<file path="src/rtl/dm_access_seq.sv">
// dm_access_seq
//   Sequences one MEM-stage load/store at a time onto the data-memory
//   byte-lane controller. A request is accepted in IDLE, checked for
//   alignment, issued for exactly one ACCESS cycle, and (for loads) waits
//   RD_LAT cycles for read data before a one-cycle response pulse.
//   Misaligned requests skip the memory and answer with an error pulse.
//
// Parameters
//   RD_LAT    : data-memory read latency after the access cycle (1..3)
//
// Ports
//   clk, rstn                  : clock, asynchronous active-low reset
//   req_valid/req_we/req_addr/req_wdata/req_ctrl : access request
//   flush                      : synchronous cancel of the current access
//   req_ready                  : request accepted this cycle (combinational)
//   stall                      : pipeline hold (combinational)
//   rsp_valid/rsp_err/rsp_rdata: registered completion pulse, error, data
//   dm_en/dm_mem_w/dm_addr/dm_wdata/dm_ctrl : registered controls to the
//                                byte-lane controller
//   dm_rdata                   : aligned, extended read data from it
module dm_access_seq #(
  parameter int unsigned RD_LAT = 1
) (
  input  logic        clk,
  input  logic        rstn,
  input  logic        req_valid,
  input  logic        req_we,
  input  logic [31:0] req_addr,
  input  logic [31:0] req_wdata,
  input  logic [2:0]  req_ctrl,
  input  logic        flush,
  output logic        req_ready,
  output logic        stall,
  output logic        rsp_valid,
  output logic        rsp_err,
  output logic [31:0] rsp_rdata,
  output logic        dm_en,
  output logic        dm_mem_w,
  output logic [31:0] dm_addr,
  output logic [31:0] dm_wdata,
  output logic [2:0]  dm_ctrl,
  input  logic [31:0] dm_rdata
);

  // Width codes shared with the byte-lane controller. Byte codes
  // (dm_byte = 3, dm_byte_unsigned = 4) need no alignment check.
  localparam logic [2:0] DM_WORD              = 3'd0;
  localparam logic [2:0] DM_HALFWORD          = 3'd1;
  localparam logic [2:0] DM_HALFWORD_UNSIGNED = 3'd2;

  localparam logic [1:0] LAT_INIT = 2'(RD_LAT);

  typedef enum logic [2:0] {
    IDLE   = 3'd0,
    ACCESS = 3'd1,
    WAIT   = 3'd2,
    RESP   = 3'd3,
    ERR    = 3'd4
  } state_t;

  state_t      state_q, state_d;
  logic [1:0]  cnt_q, cnt_d;
  logic [31:0] addr_q, addr_d;
  logic        we_q, we_d;
  logic [31:0] wdata_q, wdata_d;
  logic [2:0]  ctrl_q, ctrl_d;

  logic        rsp_valid_q, rsp_valid_d;
  logic        rsp_err_q, rsp_err_d;
  logic [31:0] rsp_rdata_q, rsp_rdata_d;
  logic        dm_en_q, dm_en_d;
  logic        dm_mem_w_q, dm_mem_w_d;
  logic [31:0] dm_addr_q, dm_addr_d;
  logic [31:0] dm_wdata_q, dm_wdata_d;
  logic [2:0]  dm_ctrl_q, dm_ctrl_d;

  logic        misaligned;
  logic        capture;
  logic        addr_hold;

  assign req_ready = (state_q == IDLE) && !flush;
  assign stall     = (state_q == ACCESS) || (state_q == WAIT) ||
                     ((state_q == IDLE) && req_valid);

  assign misaligned =
      ((req_ctrl == DM_WORD) && (req_addr[1:0] != 2'b00)) ||
      (((req_ctrl == DM_HALFWORD) || (req_ctrl == DM_HALFWORD_UNSIGNED)) &&
       req_addr[0]);

  // Next-state and request latches
  always_comb begin
    state_d = state_q;
    cnt_d   = cnt_q;
    addr_d  = addr_q;
    we_d    = we_q;
    wdata_d = wdata_q;
    ctrl_d  = ctrl_q;
    capture = 1'b0;

    case (state_q)
      IDLE: begin
        if (req_valid && req_ready) begin
          addr_d  = req_addr;
          we_d    = req_we;
          wdata_d = req_wdata;
          ctrl_d  = req_ctrl;
          state_d = misaligned ? ERR : ACCESS;
        end
      end
      ACCESS: begin
        if (we_q) begin
          state_d = RESP;
        end else begin
          state_d = WAIT;
          cnt_d   = LAT_INIT;
        end
      end
      WAIT: begin
        cnt_d = cnt_q - 2'd1;
        if (cnt_q == 2'd1) begin
          // Read data is valid this cycle; it becomes the response data.
          state_d = RESP;
          capture = 1'b1;
        end
      end
      RESP:    state_d = IDLE;
      ERR:     state_d = IDLE;
      default: state_d = IDLE;
    endcase

    // A cancel drops whatever is in flight, including a pending capture,
    // so no response is issued for it.
    if (flush && (state_q != IDLE)) begin
      state_d = IDLE;
      cnt_d   = 2'd0;
      capture = 1'b0;
    end
  end

  // Registered outputs are derived from the state being entered so they
  // line up with that state in the following cycle.
  always_comb begin
    addr_hold   = (state_d == ACCESS) || (state_d == WAIT) || (state_d == RESP);
    rsp_valid_d = (state_d == RESP) || (state_d == ERR);
    rsp_err_d   = (state_d == ERR);
    rsp_rdata_d = rsp_rdata_q;
    if (state_d == ERR) begin
      rsp_rdata_d = 32'd0;
    end else if (state_d == RESP) begin
      rsp_rdata_d = capture ? dm_rdata : 32'd0;
    end
    dm_en_d    = (state_d == ACCESS);
    dm_mem_w_d = (state_d == ACCESS) && we_d;
    dm_addr_d  = addr_hold ? addr_d : 32'd0;
    dm_ctrl_d  = addr_hold ? ctrl_d : 3'd0;
    dm_wdata_d = (state_d == ACCESS) ? wdata_d : 32'd0;
  end

  always_ff @(posedge clk or negedge rstn) begin
    if (!rstn) begin
      state_q     <= IDLE;
      cnt_q       <= 2'd0;
      addr_q      <= 32'd0;
      we_q        <= 1'b0;
      wdata_q     <= 32'd0;
      ctrl_q      <= 3'd0;
      rsp_valid_q <= 1'b0;
      rsp_err_q   <= 1'b0;
      rsp_rdata_q <= 32'd0;
      dm_en_q     <= 1'b0;
      dm_mem_w_q  <= 1'b0;
      dm_addr_q   <= 32'd0;
      dm_wdata_q  <= 32'd0;
      dm_ctrl_q   <= 3'd0;
    end else begin
      state_q     <= state_d;
      cnt_q       <= cnt_d;
      addr_q      <= addr_d;
      we_q        <= we_d;
      wdata_q     <= wdata_d;
      ctrl_q      <= ctrl_d;
      rsp_valid_q <= rsp_valid_d;
      rsp_err_q   <= rsp_err_d;
      rsp_rdata_q <= rsp_rdata_d;
      dm_en_q     <= dm_en_d;
      dm_mem_w_q  <= dm_mem_w_d;
      dm_addr_q   <= dm_addr_d;
      dm_wdata_q  <= dm_wdata_d;
      dm_ctrl_q   <= dm_ctrl_d;
    end
  end

  assign rsp_valid = rsp_valid_q;
  assign rsp_err   = rsp_err_q;
  assign rsp_rdata = rsp_rdata_q;
  assign dm_en     = dm_en_q;
  assign dm_mem_w  = dm_mem_w_q;
  assign dm_addr   = dm_addr_q;
  assign dm_wdata  = dm_wdata_q;
  assign dm_ctrl   = dm_ctrl_q;

endmodule

</file>
<file path="config.mk">
export PLATFORM = asap7
export DESIGN_NAME = dm_access_seq
export DESIGN_NICKNAME = d
export VERILOG_FILES = /design/src/rtl/dm_access_seq.sv
export SDC_FILE = /design/constraint.sdc
export NUM_CORES = 1
export LEC_CHECK = 0
export ABC_AREA = 0
export ABC_CLOCK_PERIOD_IN_PS = 280
export BUFFER_PORTS_ARGS = -buffer_cell BUFx2_ASAP7_75t_R
export CAP_MARGIN = 5
export CORE_ASPECT_RATIO = 1.75
export CORE_MARGIN = 1.2
export CORE_UTILIZATION = 45
export CORNER = BC
export CTS_CLUSTER_DIAMETER = 20
export DETAILED_ROUTE_END_ITERATION = 12
export PLACE_DENSITY = 0.76
export SKIP_LAST_GASP = 1
export SLEW_MARGIN = 30
export SYNTH_ARGS = -nofsm -noshare
export SYNTH_HDL_FRONTEND = slang
export SYNTH_SLANG_ARGS = --single-unit
</file>
<file path="constraint.sdc">
# times in ps, capacitances in fF
create_clock -name clk -period 280 [get_ports clk]
set_input_delay 0 -clock clk [delete_from_list [all_inputs] [get_ports clk]]
set_output_delay 0 -clock clk [all_outputs]
set_load 2 [all_outputs]
</file>
# After elaboration in Yosys (flattened, before gate mapping)
# Index checks and enable logic that the tools add are counted.
[word_totals]
register_bits = 176
wordCells = 73
[classes]
add_sub_neg = 1
eq_ne = 10
n_mux = 26
n_reduce_logical = 22
[op_table]
columns = ["operator", "count"]
rows = [
  ["$mux 32", 9],
  ["$mux 3", 7],
  ["$eq 3x2->1 const B", 4],
  ["$eq 3x1->1 const B", 3],
  ["$pmux 3 s3", 1],
  ["$logic_and 1x1->1", 7],
  ["$logic_or 1x1->1", 7],
  ["$logic_not 3->1", 2],
  ["$mux 1", 6],
  ["$reduce_bool 3->1", 2],
  ["$mux 2", 2],
  ["$pmux 2 s2", 1],
  ["$reduce_bool 2->1", 2],
  ["$eq 3x3->1 const B", 1],
  ["$ne 3x2->1 const B", 1],
  ["$eq 2x1->1 const B", 1],
  ["$reduce_and 2->1", 1],
  ["$sub 2x1->2 const B", 1],
  ["$logic_not 1->1", 1],
]

# Longest topological paths before layout
# Gate-level depths: netlist (run 1).
[depth]
ltp_word = 12
mapped_depth = 8

# Worst setup path after synthesis (run 1)
# Ideal clock, no wire load.
[synth_path]
path_type = "register to register"
startpoint = "register state_q[1]"
endpoint = "register dm_addr_q[10], in the netlist dm_addr[10]"
setup_time_ps = 14.8
arrival_ps = 178.5
required_time_ps = 265.2
slack_ps = 86.7
path_stages_with_launch = 9
period_less_slack_ps = 193.3
cell_sequence = "DFFASRHQNx1 BUFx6f AND4x1 BUFx6f NAND2x2 BUFx12f BUFx12f NAND2x2 OA211x2"
[synth_via]
elab_chain_cells = 10
elab_cells_between_ends = 19
[synth_rtl]
columns = ["element", "line_no", "source"]
rows = [
  ["from (decl)", "61", "state_t state_q, state_d;"],
  ["from (signal assigned)", "176", "state_q <= state_d;"],
  ["$logic_not 3->1 *", "81", "assign req_ready = (state_q == IDLE) && !flush;"],
  ["$logic_and 1x1->1 *", "81", ""],
  ["named net req_ready", "32", "output logic req_ready,"],
  ["$logic_and 1x1->1 *", "102", "if (req_valid && req_ready) begin"],
  ["$mux 3", "102", ""],
  ["$pmux 3 s3", "100", "case (state_q)"],
  ["$mux 3", "133", "if (flush && (state_q != IDLE)) begin"],
  ["$eq 3x1->1 or $eq 3x2->1 (tied branches)", "143", "addr_hold = (state_d == ACCESS) || (state_d == WAIT) || (state_d == RESP);"],
  ["$logic_or 1x1->1 (2 in series)", "143", ""],
  ["$mux 32 *", "154", "dm_addr_d = addr_hold ? addr_d : 32'd0;"],
  ["named net dm_addr_d[10]", "73", "logic [31:0] dm_addr_q, dm_addr_d;"],
  ["to (signal assigned)", "187", "dm_addr_q <= dm_addr_d;"],
  ["to (decl)", "73", ""],
]
# Mark *: on every way through the listed nets, which the timed path passes. The rest lies on a longest branch.
# A chain may end at the register's enable or synchronous reset.

==> results.json, run 1 <==
{
  "grt_pass1_wl_um": 3670,
  "max_stage_delay_ps": 43,
  "ant_nets": 0,
  "total_power_mw": 3.97,
  "gp_congestion": 0.546,
  "tightest_slew_ps": 190,
  "multi_input_area_um2": 29.9,
  "slowest_stage": "DFFASRHQNx1",
  "fillers": 801,
  "wl_per_cell_um": 1.93,
  "diodes": 0,
  "drive_above_1_share": 0.613,
  "worstSetupPathType": "flop to flop",
  "cp-end-kind": "flop",
  "row_count": 70,
  "grt_usage": 0.0984,
  "seqCellArea_um2": 54.2,
  "cts.clk_slew.worst_paths_ps": 13,
  "drv_cap": 0,
  "worstSetupEndpoint": "addr_q[4]",
  "io_buffers": 208,
  "vias_per_cell": 5.99,
  "status": "complete, no violations",
  "finalHoldViolCount": 0,
  "syn_area_um2": 94.1,
  "cts.htree.levels": 4,
  "dr.pass1.iters": 4,
  "routed_wl_um": 3000,
  "relSlewSlack": 0.407,
  "maxSlewViolCount": 0,
  "fmax_ghz": 4.16,
  "hold_class": "input pin to flop",
  "io_pins": 209,
  "required_ps": 327,
  "path_buf_inv": 2,
  "yosysSeqAreaShare": 0.576,
  "min_delay_path_depth": 6,
  "cts.sinks": 143,
  "clock-root-buffer": "BUFx4",
  "syn_to_final_growth_pct": 64.2,
  "hpwlAfterDp_um": 1430,
  "drt-initial-drc-count": 197,
  "die-area_um2": 287,
  "coreArea_um2": 205,
  "period_share": 0.858,
  "cts_inserted_buffers": 17,
  "grt-ovfl-total": 0,
  "cp_top_family": "simple AND/OR/NAND/NOR gates",
  "r2r_slack_ps": 40,
  "r2r-end": "addr_q[4]",
  "post-place-ws_ps": 70.6,
  "ys_types": 28,
  "clk_path_buf_depth": 2,
  "die_w_um": 13.3,
  "initial_utilization": 0.459,
  "cp_cell_sequence": "AND4x1 -> NAND2x2 -> BUFx6f -> NAND2x1 -> OA21x2 -> BUFx2",
  "cp_data_arrival_time_ps": 287,
  "fin_skew_ps": 5.65,
  "fin_ws_ps": 39.7,
  "instances_no_fill": 1552,
  "postSynthAreaPerCell_um2": 0.155,
  "final_nets": 1503,
  "synth_warnings": 1,
  "hold_ws_ps": 1.31,
  "placedCellCount": 1065,
  "vias": 9301,
  "min_period_ps": 240,
  "crit_cells": 6,
  "grt_pass1_vias": 7629,
  "setup_viol": 0,
  "drc": 0,
  "ir_drop_mv": 17.4,
  "setup_tns_ps": 0,
  "rsz0062_at_grt": "false",
  "rr_worst_depth": 6,
  "reg2reg_from": "rsp_err",
  "path_max_fanout": 53,
  "postSynthCellCount": 607,
  "startpoint_type": "flop",
  "grt_max_degree": 68,
  "cts_tree": "built",
  "ctsResizeCount": 0,
  "die_y_um": 21.5,
  "leakagePower_nw": 82.0,
  "clk_latency_ps": 63,
  "synth-seq-cells": 143,
  "worstSetupStartpoint": "rsp_err",
  "pwr_density_cell_nw_per_um2": 25700
}
-- registers in the layout, summed over array words and instances (netlist names) --
name and flops:
addr_q 32, cnt_q 2, ctrl_q 3, dm_addr 32
dm_ctrl 3, dm_en 1, dm_mem_w 1, dm_wdata 32
rsp_err 1, rsp_rdata 32, rsp_valid 1, state_q 2
we_q 1
-- report_power, final --
| group | internal [mW] | switching [mW] |
|---|---|---|
| registers | 1.14 | 0.133 |
| logic | 1.08 | 0.857 |
| clock network | 0.441 | 0.328 |
-- cells in the mapped netlist, drive strengths merged --
| library cell | count | area, µm² |
|---|---|---|
| NAND2 | 39 | 4.05 |
| DFFASRHQN | 143 | 54.2 |
| NOR2 | 2 | 0.175 |
| TIEHI | 1 | 0.0437 |
| XNOR2 | 1 | 0.175 |
| INV | 115 | 5.06 |
| AND3 | 69 | 6.04 |
| AOI22 | 1 | 0.146 |
| AO21 | 6 | 0.539 |
| AND5 | 1 | 0.117 |
| OA211 | 68 | 7.93 |
| BUF | 47 | 4.90 |
| OAI21 | 2 | 0.233 |
| AO32 | 3 | 0.350 |
| AND2 | 34 | 3.03 |
| AND4 | 1 | 0.102 |
| OA21 | 37 | 3.78 |
| OR2 | 1 | 0.0875 |
| OR3 | 36 | 3.16 |
-- placed cells by master (no fill, tap or decap) --
cell         netlist  final
AND2x2            33     33
AND2x4             1      1
AND3x1            69     69
AND4x1             1      1
AND5x1             1      1
AO21x1             5      5
AO21x2             1      1
AO32x1             3      3
AOI22x1            1      1
BUFx10             0     16
BUFx12             0      3
BUFx2             30    664
BUFx3              3     12
BUFx4              0      1
BUFx6f             8      4
DFFASRHQNx1      143    143
INVx1            113    113
INVx2              2      2
INVx3              0      3
INVx4              0      2
INVx5              0      5
NAND2x1           28     28
NAND2x2           11     11
NOR2x1             2      2
OA211x2           68     68
OA21x2            37     37
OAI21x1            2      2
OR2x2              1      1
OR3x1             35     35
OR3x2              1      1
TIEHIx1            1    143
XNOR2x1            1      1
-- routing by layer --
metal	GRT usage	routed length, µm
M5	0.0423	227
M4	0.0325	283
M6	0	0
M2	0.178	782
M3	0.225	1700
M7	0	0
-- per-stage QoR --
step / cell area, µm² / utilization
2_1_floorplan: 100 / -
4_1_cts: 137 / 0.670
6_report: 155 / 0.753
3_5_place_dp: 116 / 0.567
5_1_grt: 155 / 0.753
3_3_place_gp: 116 / 0.567
-- tightest hold or removal path, delay by kind of cell --
kind | cells | cell delay (ps)
simple gates | 2 | 31
buf+inv | 4 | 46
-- worst min path at each step --
stage	slack, ps	to	start
finish	1	rsp_rdata[24]	dm_rdata[24]
global route	0.5	rsp_rdata[9]	dm_rdata[9]
CTS	-43	dm_wdata[27]	rstn
global placement	11	dm_wdata[18]	req_wdata[18]
detailed placement	11	dm_wdata[13]	req_wdata[13]
floorplan	-17	addr_q[0]	rstn
-- cell type report --
type / count / area share
sequential: 143 / 0.351
timing repair buffer: 678 / 0.323
multi-input combinational: 301 / 0.194
tie: 143 / 0.0405
inverter: 115 / 0.0327
clock buffer: 22 / 0.0273
tap: 140 / 0.0264
clock inverter: 10 / 0.00585
-- cells by family after synthesis --
logic type / after synthesis / synth area share
AOI/OAI and AO/OA: 117 / 0.138
xor gates and xnor gates: 1 / 0.00186
buffers and inverters: 162 / 0.106
DFF: 143 / 0.576
other: 1 / 0.000465
and+or+nand+nor: 183 / 0.178
-- timing repair --
item                      in CTS  in global routing
hold endpoints to repair     196                183
hold buffers                 221                234
setup buffers                  0                  0
No activity file was read; power rests on OpenSTA's default activity.
==> inputs of run 2 (changes only) <==
--- a/config.mk
+++ b/config.mk
@@ -5,7 +5,7 @@
 export SDC_FILE = /design/constraint.sdc
 export NUM_CORES = 1
 export LEC_CHECK = 0
-export ABC_AREA = 0
+export ABC_AREA = 1
 export ABC_CLOCK_PERIOD_IN_PS = 280
 export BUFFER_PORTS_ARGS = -buffer_cell BUFx2_ASAP7_75t_R
 export CAP_MARGIN = 5
@@ -15,7 +15,7 @@
 export CORNER = BC
 export CTS_CLUSTER_DIAMETER = 20
 export DETAILED_ROUTE_END_ITERATION = 12
-export PLACE_DENSITY = 0.76
+export PLACE_DENSITY = 0.77
 export SKIP_LAST_GASP = 1
 export SLEW_MARGIN = 30
 export SYNTH_ARGS = -nofsm -noshare
==> results.json, run 2 <==
{
  "tightest_slew_ps": 228,
  "postSynthCellCount": 553,
  "finalHoldViolCount": 2,
  "violations": "negative hold slack, negative setup slack",
  "stdcell_area_um2": 149,
  "grt_pass1_vias": 6756,
  "drt-initial-drc-count": 136,
  "grt_usage": 0.0961,
  "ctsResizeCount": 0,
  "yosys-top-cells-area": "DFFASRHQNx1 63%, INVx1 7.6%, NAND2x1 7.3%",
  "layout_common_cells": "675 x BUFx2, 150 x INVx1, 143 x DFFASRHQNx1, 143 x TIEHIx1, 72 x NAND2x1",
  "drc": 0,
  "min_period_ps": 298,
  "synth_most_common_cell": "INVx1",
  "ant_nets": 0,
  "drive_above_1_share": 0.566,
  "ys_types": 22,
  "fillers": 700,
  "die-area_um2": 266,
  "drv_cap": 0,
  "ir_drop_mv": 11.5,
  "dr_wl_m4_um": 226,
  "cp_top_family": "simple AND/OR/NAND/NOR gates",
  "cts.htree.levels": 4,
  "fin_skew_ps": 3.37,
  "post_dp_cell_area_um2": 110,
  "die_w_um": 12.8,
  "diodes": 0,
  "vias_per_cell": 5.45,
  "synth_flop_cell": "DFFASRHQNx1",
  "post-place-ws_ps": 56.2,
  "cts.clk_slew.worst_paths_ps": 12,
  "fin_ws_ps": -18.2,
  "cpMostUsedCell": "BUFx2",
  "yosysSeqAreaShare": 0.631,
  "fmax_ghz": 3.35,
  "path_buf_inv": 4,
  "syn_to_final_growth_pct": 73.4,
  "pwr_density_cell_nw_per_um2": 23300,
  "die_y_um": 20.7,
  "slowest_stage": "DFFASRHQNx1",
  "r2r_slack_ps": -18,
  "wl_per_cell_um": 1.77,
  "io_pins": 209,
  "vias": 8277,
  "synth_warnings": 1,
  "initial_utilization": 0.458,
  "layout_commonest_cell": "BUFx2",
  "max_stage_delay_ps": 53,
  "grt_max_degree": 84,
  "cp-end-kind": "flop",
  "coreArea_um2": 188,
  "postSynthAreaPerCell_um2": 0.155,
  "synthArstFlopShare": 1.00,
  "dr.pass1.iters": 4,
  "synth.top_cells.by_count": "150 x INVx1, 143 x DFFASRHQNx1, 72 x NAND2x1, 40 x NOR2x1, 37 x OA21x2",
  "synth-seq-cells": 143,
  "maxSlewViolCount": 0,
  "grt_pass1_wl_um": 3260,
  "total_power_mw": 3.48,
  "setup_viol": 31,
  "startpoint_type": "flop",
  "cp_data_arrival_time_ps": 354,
  "leakagePower_nw": 74.1,
  "hold_class": "input pin to flop",
  "wl_m2_um": 714,
  "final_nets": 1477,
  "cts.sinks": 143,
  "wl_m3_um": 1470,
  "routed_wl_um": 2690,
  "period_share": 1.06,
  "gp_congestion": 0.557,
  "row_count": 67,
  "worstSetupPathType": "flop to flop",
  "cts_tree": "built",
  "grt-ovfl-total": 0,
  "synth_top_cell_by_area": "DFFASRHQNx1",
  "clock-root-buffer": "BUFx4",
  "path_max_fanout": 83,
  "syn_area_um2": 85.9,
  "clk_latency_ps": 61,
  "setup_tns_ps": -260,
  "cp_cell_sequence": "NAND2x2 -> NOR2x2 -> NAND3x2 -> INVx2 -> BUFx6f -> NAND2x1 -> BUFx2 -> OA21x2 -> BUFx2 -> NOR2x1",
  "cts_inserted_buffers": 17,
  "status": "finished with violations",
  "relSlewSlack": 0.287,
  "required_ps": 336,
  "hold_ws_ps": -0.403,
  "clk_path_buf_depth": 2,
  "hpwlAfterDp_um": 1350,
  "synth_top_area_share": 0.631,
  "io_buffers": 208
}
[run 2: changes by cell type after synthesis, sizes merged, moves of 3 or more]
cell and change:
AND2 -11, AND3 -57, AO32 -3, BUF -23, INV +36, NAND2 +35
NOR2 +42, OA211 -67, OAI21 +33, OR3 -36
[run 2: where the power goes]
group	internal, mW	switching [mW]
Clock	0.428	0.314
Sequential	1.07	0.145
Combinational	0.755	0.766
Total	2.25	1.22
[run 2: worst reg2reg max path, stage delays in order (launching register included)]
cell	delay [ps]
DFFASRHQNx1	53
NAND2x2	17
NOR2x2	16
NAND3x2	17
INVx2	10
BUFx6f	20
NAND2x1	103
BUFx2	19
OA21x2	16
BUFx2	16
NOR2x1	7
[run 2: final timing paths]
kind | from | endpoint | depth (start not counted)
worst max-delay path | rsp_err | dm_addr[6] | 10
worst min-delay path | req_addr[21] | addr_q[21] | 7
worst max register to register | rsp_err | dm_addr[6] | 10
worst min register to register | addr_q[1] | dm_addr[1] | 2
max in group asynchronous | rstn | dm_addr[29] | 5
min in group asynchronous | rstn | dm_wdata[19] | 5
[run 2: repair_timing]
action | CTS | global route
hold endpoints to repair | 187 | 138
endpoints found under the setup margin | 0 | 0
setup buffers | 0 | 0
hold buffers | 212 | 252
[run 2: cell type report]
class | instances | area (µm²) | share of cell area
clock inverters | 8 | 0.671 | 0.00450
well taps | 134 | 3.91 | 0.0262
flip-flops and latches | 143 | 54.2 | 0.364
repair buffers | 683 | 50.4 | 0.338
multi-input cells | 234 | 22.7 | 0.153
clock buffers | 24 | 4.24 | 0.0285
tie cells | 143 | 6.25 | 0.0420
inverters | 151 | 6.62 | 0.0444
[run 2: logic make-up (layout without fill, tap and decap cells)]
group	after synthesis	count (layout)	synth area share
other	1	143	0.000509
flip-flops	143	143	0.631
AND/OR/NAND/NOR	156	156	0.166
AO/OA/AOI/OAI	78	78	0.0983
buffers and inverters	175	866	0.104
[run 2: per-layer routing]
layer  global-route usage  vias to the layer above  part of all wire
M1                      -                     3085                 -
M2                  0.173                     4311              0.27
M3                  0.213                      665              0.55
M4                 0.0272                      212             0.084
M5                 0.0537                        2              0.10
M6                      0                        2                 0
M7                      0                        -            0.0015
[run 2: stage by stage]
| stage | utilization | std cells |
|---|---|---|
| after floorplan | - | 695 |
| after global placement | 0.588 | 1024 |
| after detailed placement | 0.588 | 1024 |
| after CTS | 0.697 | 1268 |
| after global routing | 0.795 | 1520 |
| final | 0.795 | 1520 |
==> inputs of run 3 (changes only) <==
--- a/config.mk
+++ b/config.mk
@@ -13,6 +13,7 @@
 export CORE_MARGIN = 1.2
 export CORE_UTILIZATION = 45
 export CORNER = BC
+export CTS_BUF_LIST = BUFx16f_ASAP7_75t_R
 export CTS_CLUSTER_DIAMETER = 20
 export DETAILED_ROUTE_END_ITERATION = 12
 export PLACE_DENSITY = 0.77
==> results.json, run 3 (same netlist as run 2, synthesis figures left out) <==
{
  "status": "finished with violations",
  "violations": "negative setup slack",
  "row_count": 67,
  "pwr_density_cell_nw_per_um2": 25100,
  "path_buf_inv": 2,
  "worstSetupStartpoint": "rsp_err",
  "vias": 7100,
  "fin_ws_ps": -9.40,
  "ir_drop_mv": 11.0,
  "io_buffers": 208,
  "io_pins": 209,
  "clock-root-buffer": "BUFx16f",
  "cp_top_family": "simple AND/OR/NAND/NOR gates",
  "hold_end": "dm_wdata[6]",
  "grt_max_degree": 84,
  "finalHoldViolCount": 0,
  "dr.pass1.iters": 3,
  "diodes": 0,
  "leakagePower_nw": 66.5,
  "die-area_um2": 266,
  "hpwlAfterDp_um": 1350,
  "maxSlewViolCount": 0,
  "coreArea_um2": 188,
  "r2r_slack_ps": -9,
  "startpoint_type": "flop",
  "clk_latency_ps": 46,
  "drv_cap": 0,
  "cts.htree.levels": 4,
  "syn_to_final_growth_pct": 60.5,
  "hold_class": "input pin to flop",
  "period_share": 1.03,
  "crit_cells": 7,
  "initial_utilization": 0.458,
  "cp_data_arrival_time_ps": 319,
  "post_dp_cell_area_um2": 110,
  "grt-ovfl-total": 0,
  "tightest_slew_ps": 258,
  "min_period_ps": 289,
  "cp_cell_sequence": "NAND2x2 -> NOR2x2 -> NAND3x2 -> INVx2 -> BUFx6f -> OA21x2 -> NOR2x1",
  "cts_setup_buffers": 0,
  "drive_above_1_share": 0.501,
  "grt_pass1_wl_um": 3270,
  "reg2reg_from": "rsp_err",
  "fin_skew_ps": 4.83,
  "wl_per_cell_um": 1.64,
  "layout_common_cells": "497 x BUFx2, 154 x INVx1, 143 x DFFASRHQNx1, 143 x TIEHIx1, 72 x NAND2x1",
  "min_from": "req_wdata[6]",
  "fmax_ghz": 3.46,
  "rr_worst_depth": 7,
  "vias_per_cell": 5.27,
  "final_nets": 1303,
  "gp_congestion": 0.557,
  "clk_path_buf_depth": 2,
  "worstSetupPathType": "flop to flop",
  "setup_tns_ps": -143,
  "max_stage_delay_ps": 52,
  "grt_pass1_vias": 6714,
  "required_ps": 310,
  "min_delay_path_depth": 5,
  "drc": 0,
  "rsz0062_at_grt": "false",
  "routed_wl_um": 2210,
  "die_y_um": 20.7,
  "cp-end-kind": "flop",
  "cts_tree": "built",
  "setup_viol": 28,
  "slowest_stage": "DFFASRHQNx1",
  "die_w_um": 12.8,
  "grt_usage": 0.0971,
  "path_max_fanout": 83,
  "cts_inserted_buffers": 17,
  "cts.sinks": 143,
  "drt-initial-drc-count": 113,
  "ant_nets": 0,
  "relSlewSlack": 0.194,
  "fillers": 776,
  "stdcell_area_um2": 138,
  "layout_commonest_cell": "BUFx2",
  "r2r-end": "dm_addr[9]",
  "cts.clk_slew.worst_paths_ps": 10
}
run 3: changes by cell type in the layout (fill, tap and decap cells not counted):
| cell | delta |
|---|---|
| BUFx12 | -1 |
| BUFx4 | -1 |
| BUFx8 | -2 |
| INVx2 | +3 |
| BUFx2 | -178 |
| BUFx10 | -16 |
| BUFx16f | +17 |
| INVx1 | +4 |
run 3: per-stage QoR:
stage	hold slack, ps	total power, mW	utilization	std cells	worst slack, ps
2_1_floorplan	-16.9	2.02	-	695	80.8
5_1_grt	0.0669	3.57	0.735	1346	8.02
4_1_cts	-30.9	3.43	0.705	1269	29.9
6_report	1.67	3.47	0.735	1346	-9.40
3_5_place_dp	11.3	2.37	0.588	1024	56.2
3_3_place_gp	11.0	2.35	0.588	1024	59.3
run 3: how the worst max path moves through the flow:
stage | slack, ps | end
global placement | 59 | rsp_rdata[1]
finish | -9 | dm_addr[9]
floorplan | 81 | rsp_rdata[10]
global route | 8 | dm_addr[9]
CTS | 30 | rsp_rdata[20]
detailed placement | 56 | rsp_rdata[1]
run 3: metal layers:
layer	vias to the layer above	wire [µm]	global-route usage
M1	2737	-	-
M2	3787	636	0.175
M3	430	1230	0.212
M4	146	174	0.0283
M5	0	171	0.0580
M6	0	0	0
M7	-	0	0
run 3: worst register-to-register path: cells and delay by family, from the launching register on:
family | cells | stage delay, ps
flip-flops | 1 | 52
buffers and inverters | 2 | 31
AO/OA/AOI/OAI | 1 | 131
AND/OR/NAND/NOR | 4 | 59
run 3: layout make-up:
| type | instances | area (µm²) | share of cell area |
|---|---|---|---|
| Multi-Input combinational cell | 234 | 22.7 | 0.165 |
| Clock buffer | 17 | 5.45 | 0.0395 |
| Tie cell | 143 | 6.25 | 0.0454 |
| Timing Repair Buffer | 509 | 37.7 | 0.273 |
| Clock inverter | 15 | 1.02 | 0.00740 |
| Tap cell | 134 | 3.91 | 0.0283 |
| Sequential cell | 143 | 54.2 | 0.393 |
| Inverter | 151 | 6.62 | 0.0480 |
run 3: where the power goes:
group	switching, mW	total (mW)	internal [mW]
registers	0.142	1.22	1.07
logic	0.699	1.32	0.619
clock network	0.355	0.930	0.576
total	1.20	3.47	2.27
run 3: what timing repair did:
action,4_1_cts,5_1_grt
hold buffers,213,77
endpoints found under the hold margin,178,75
gates resized for setup,0,0
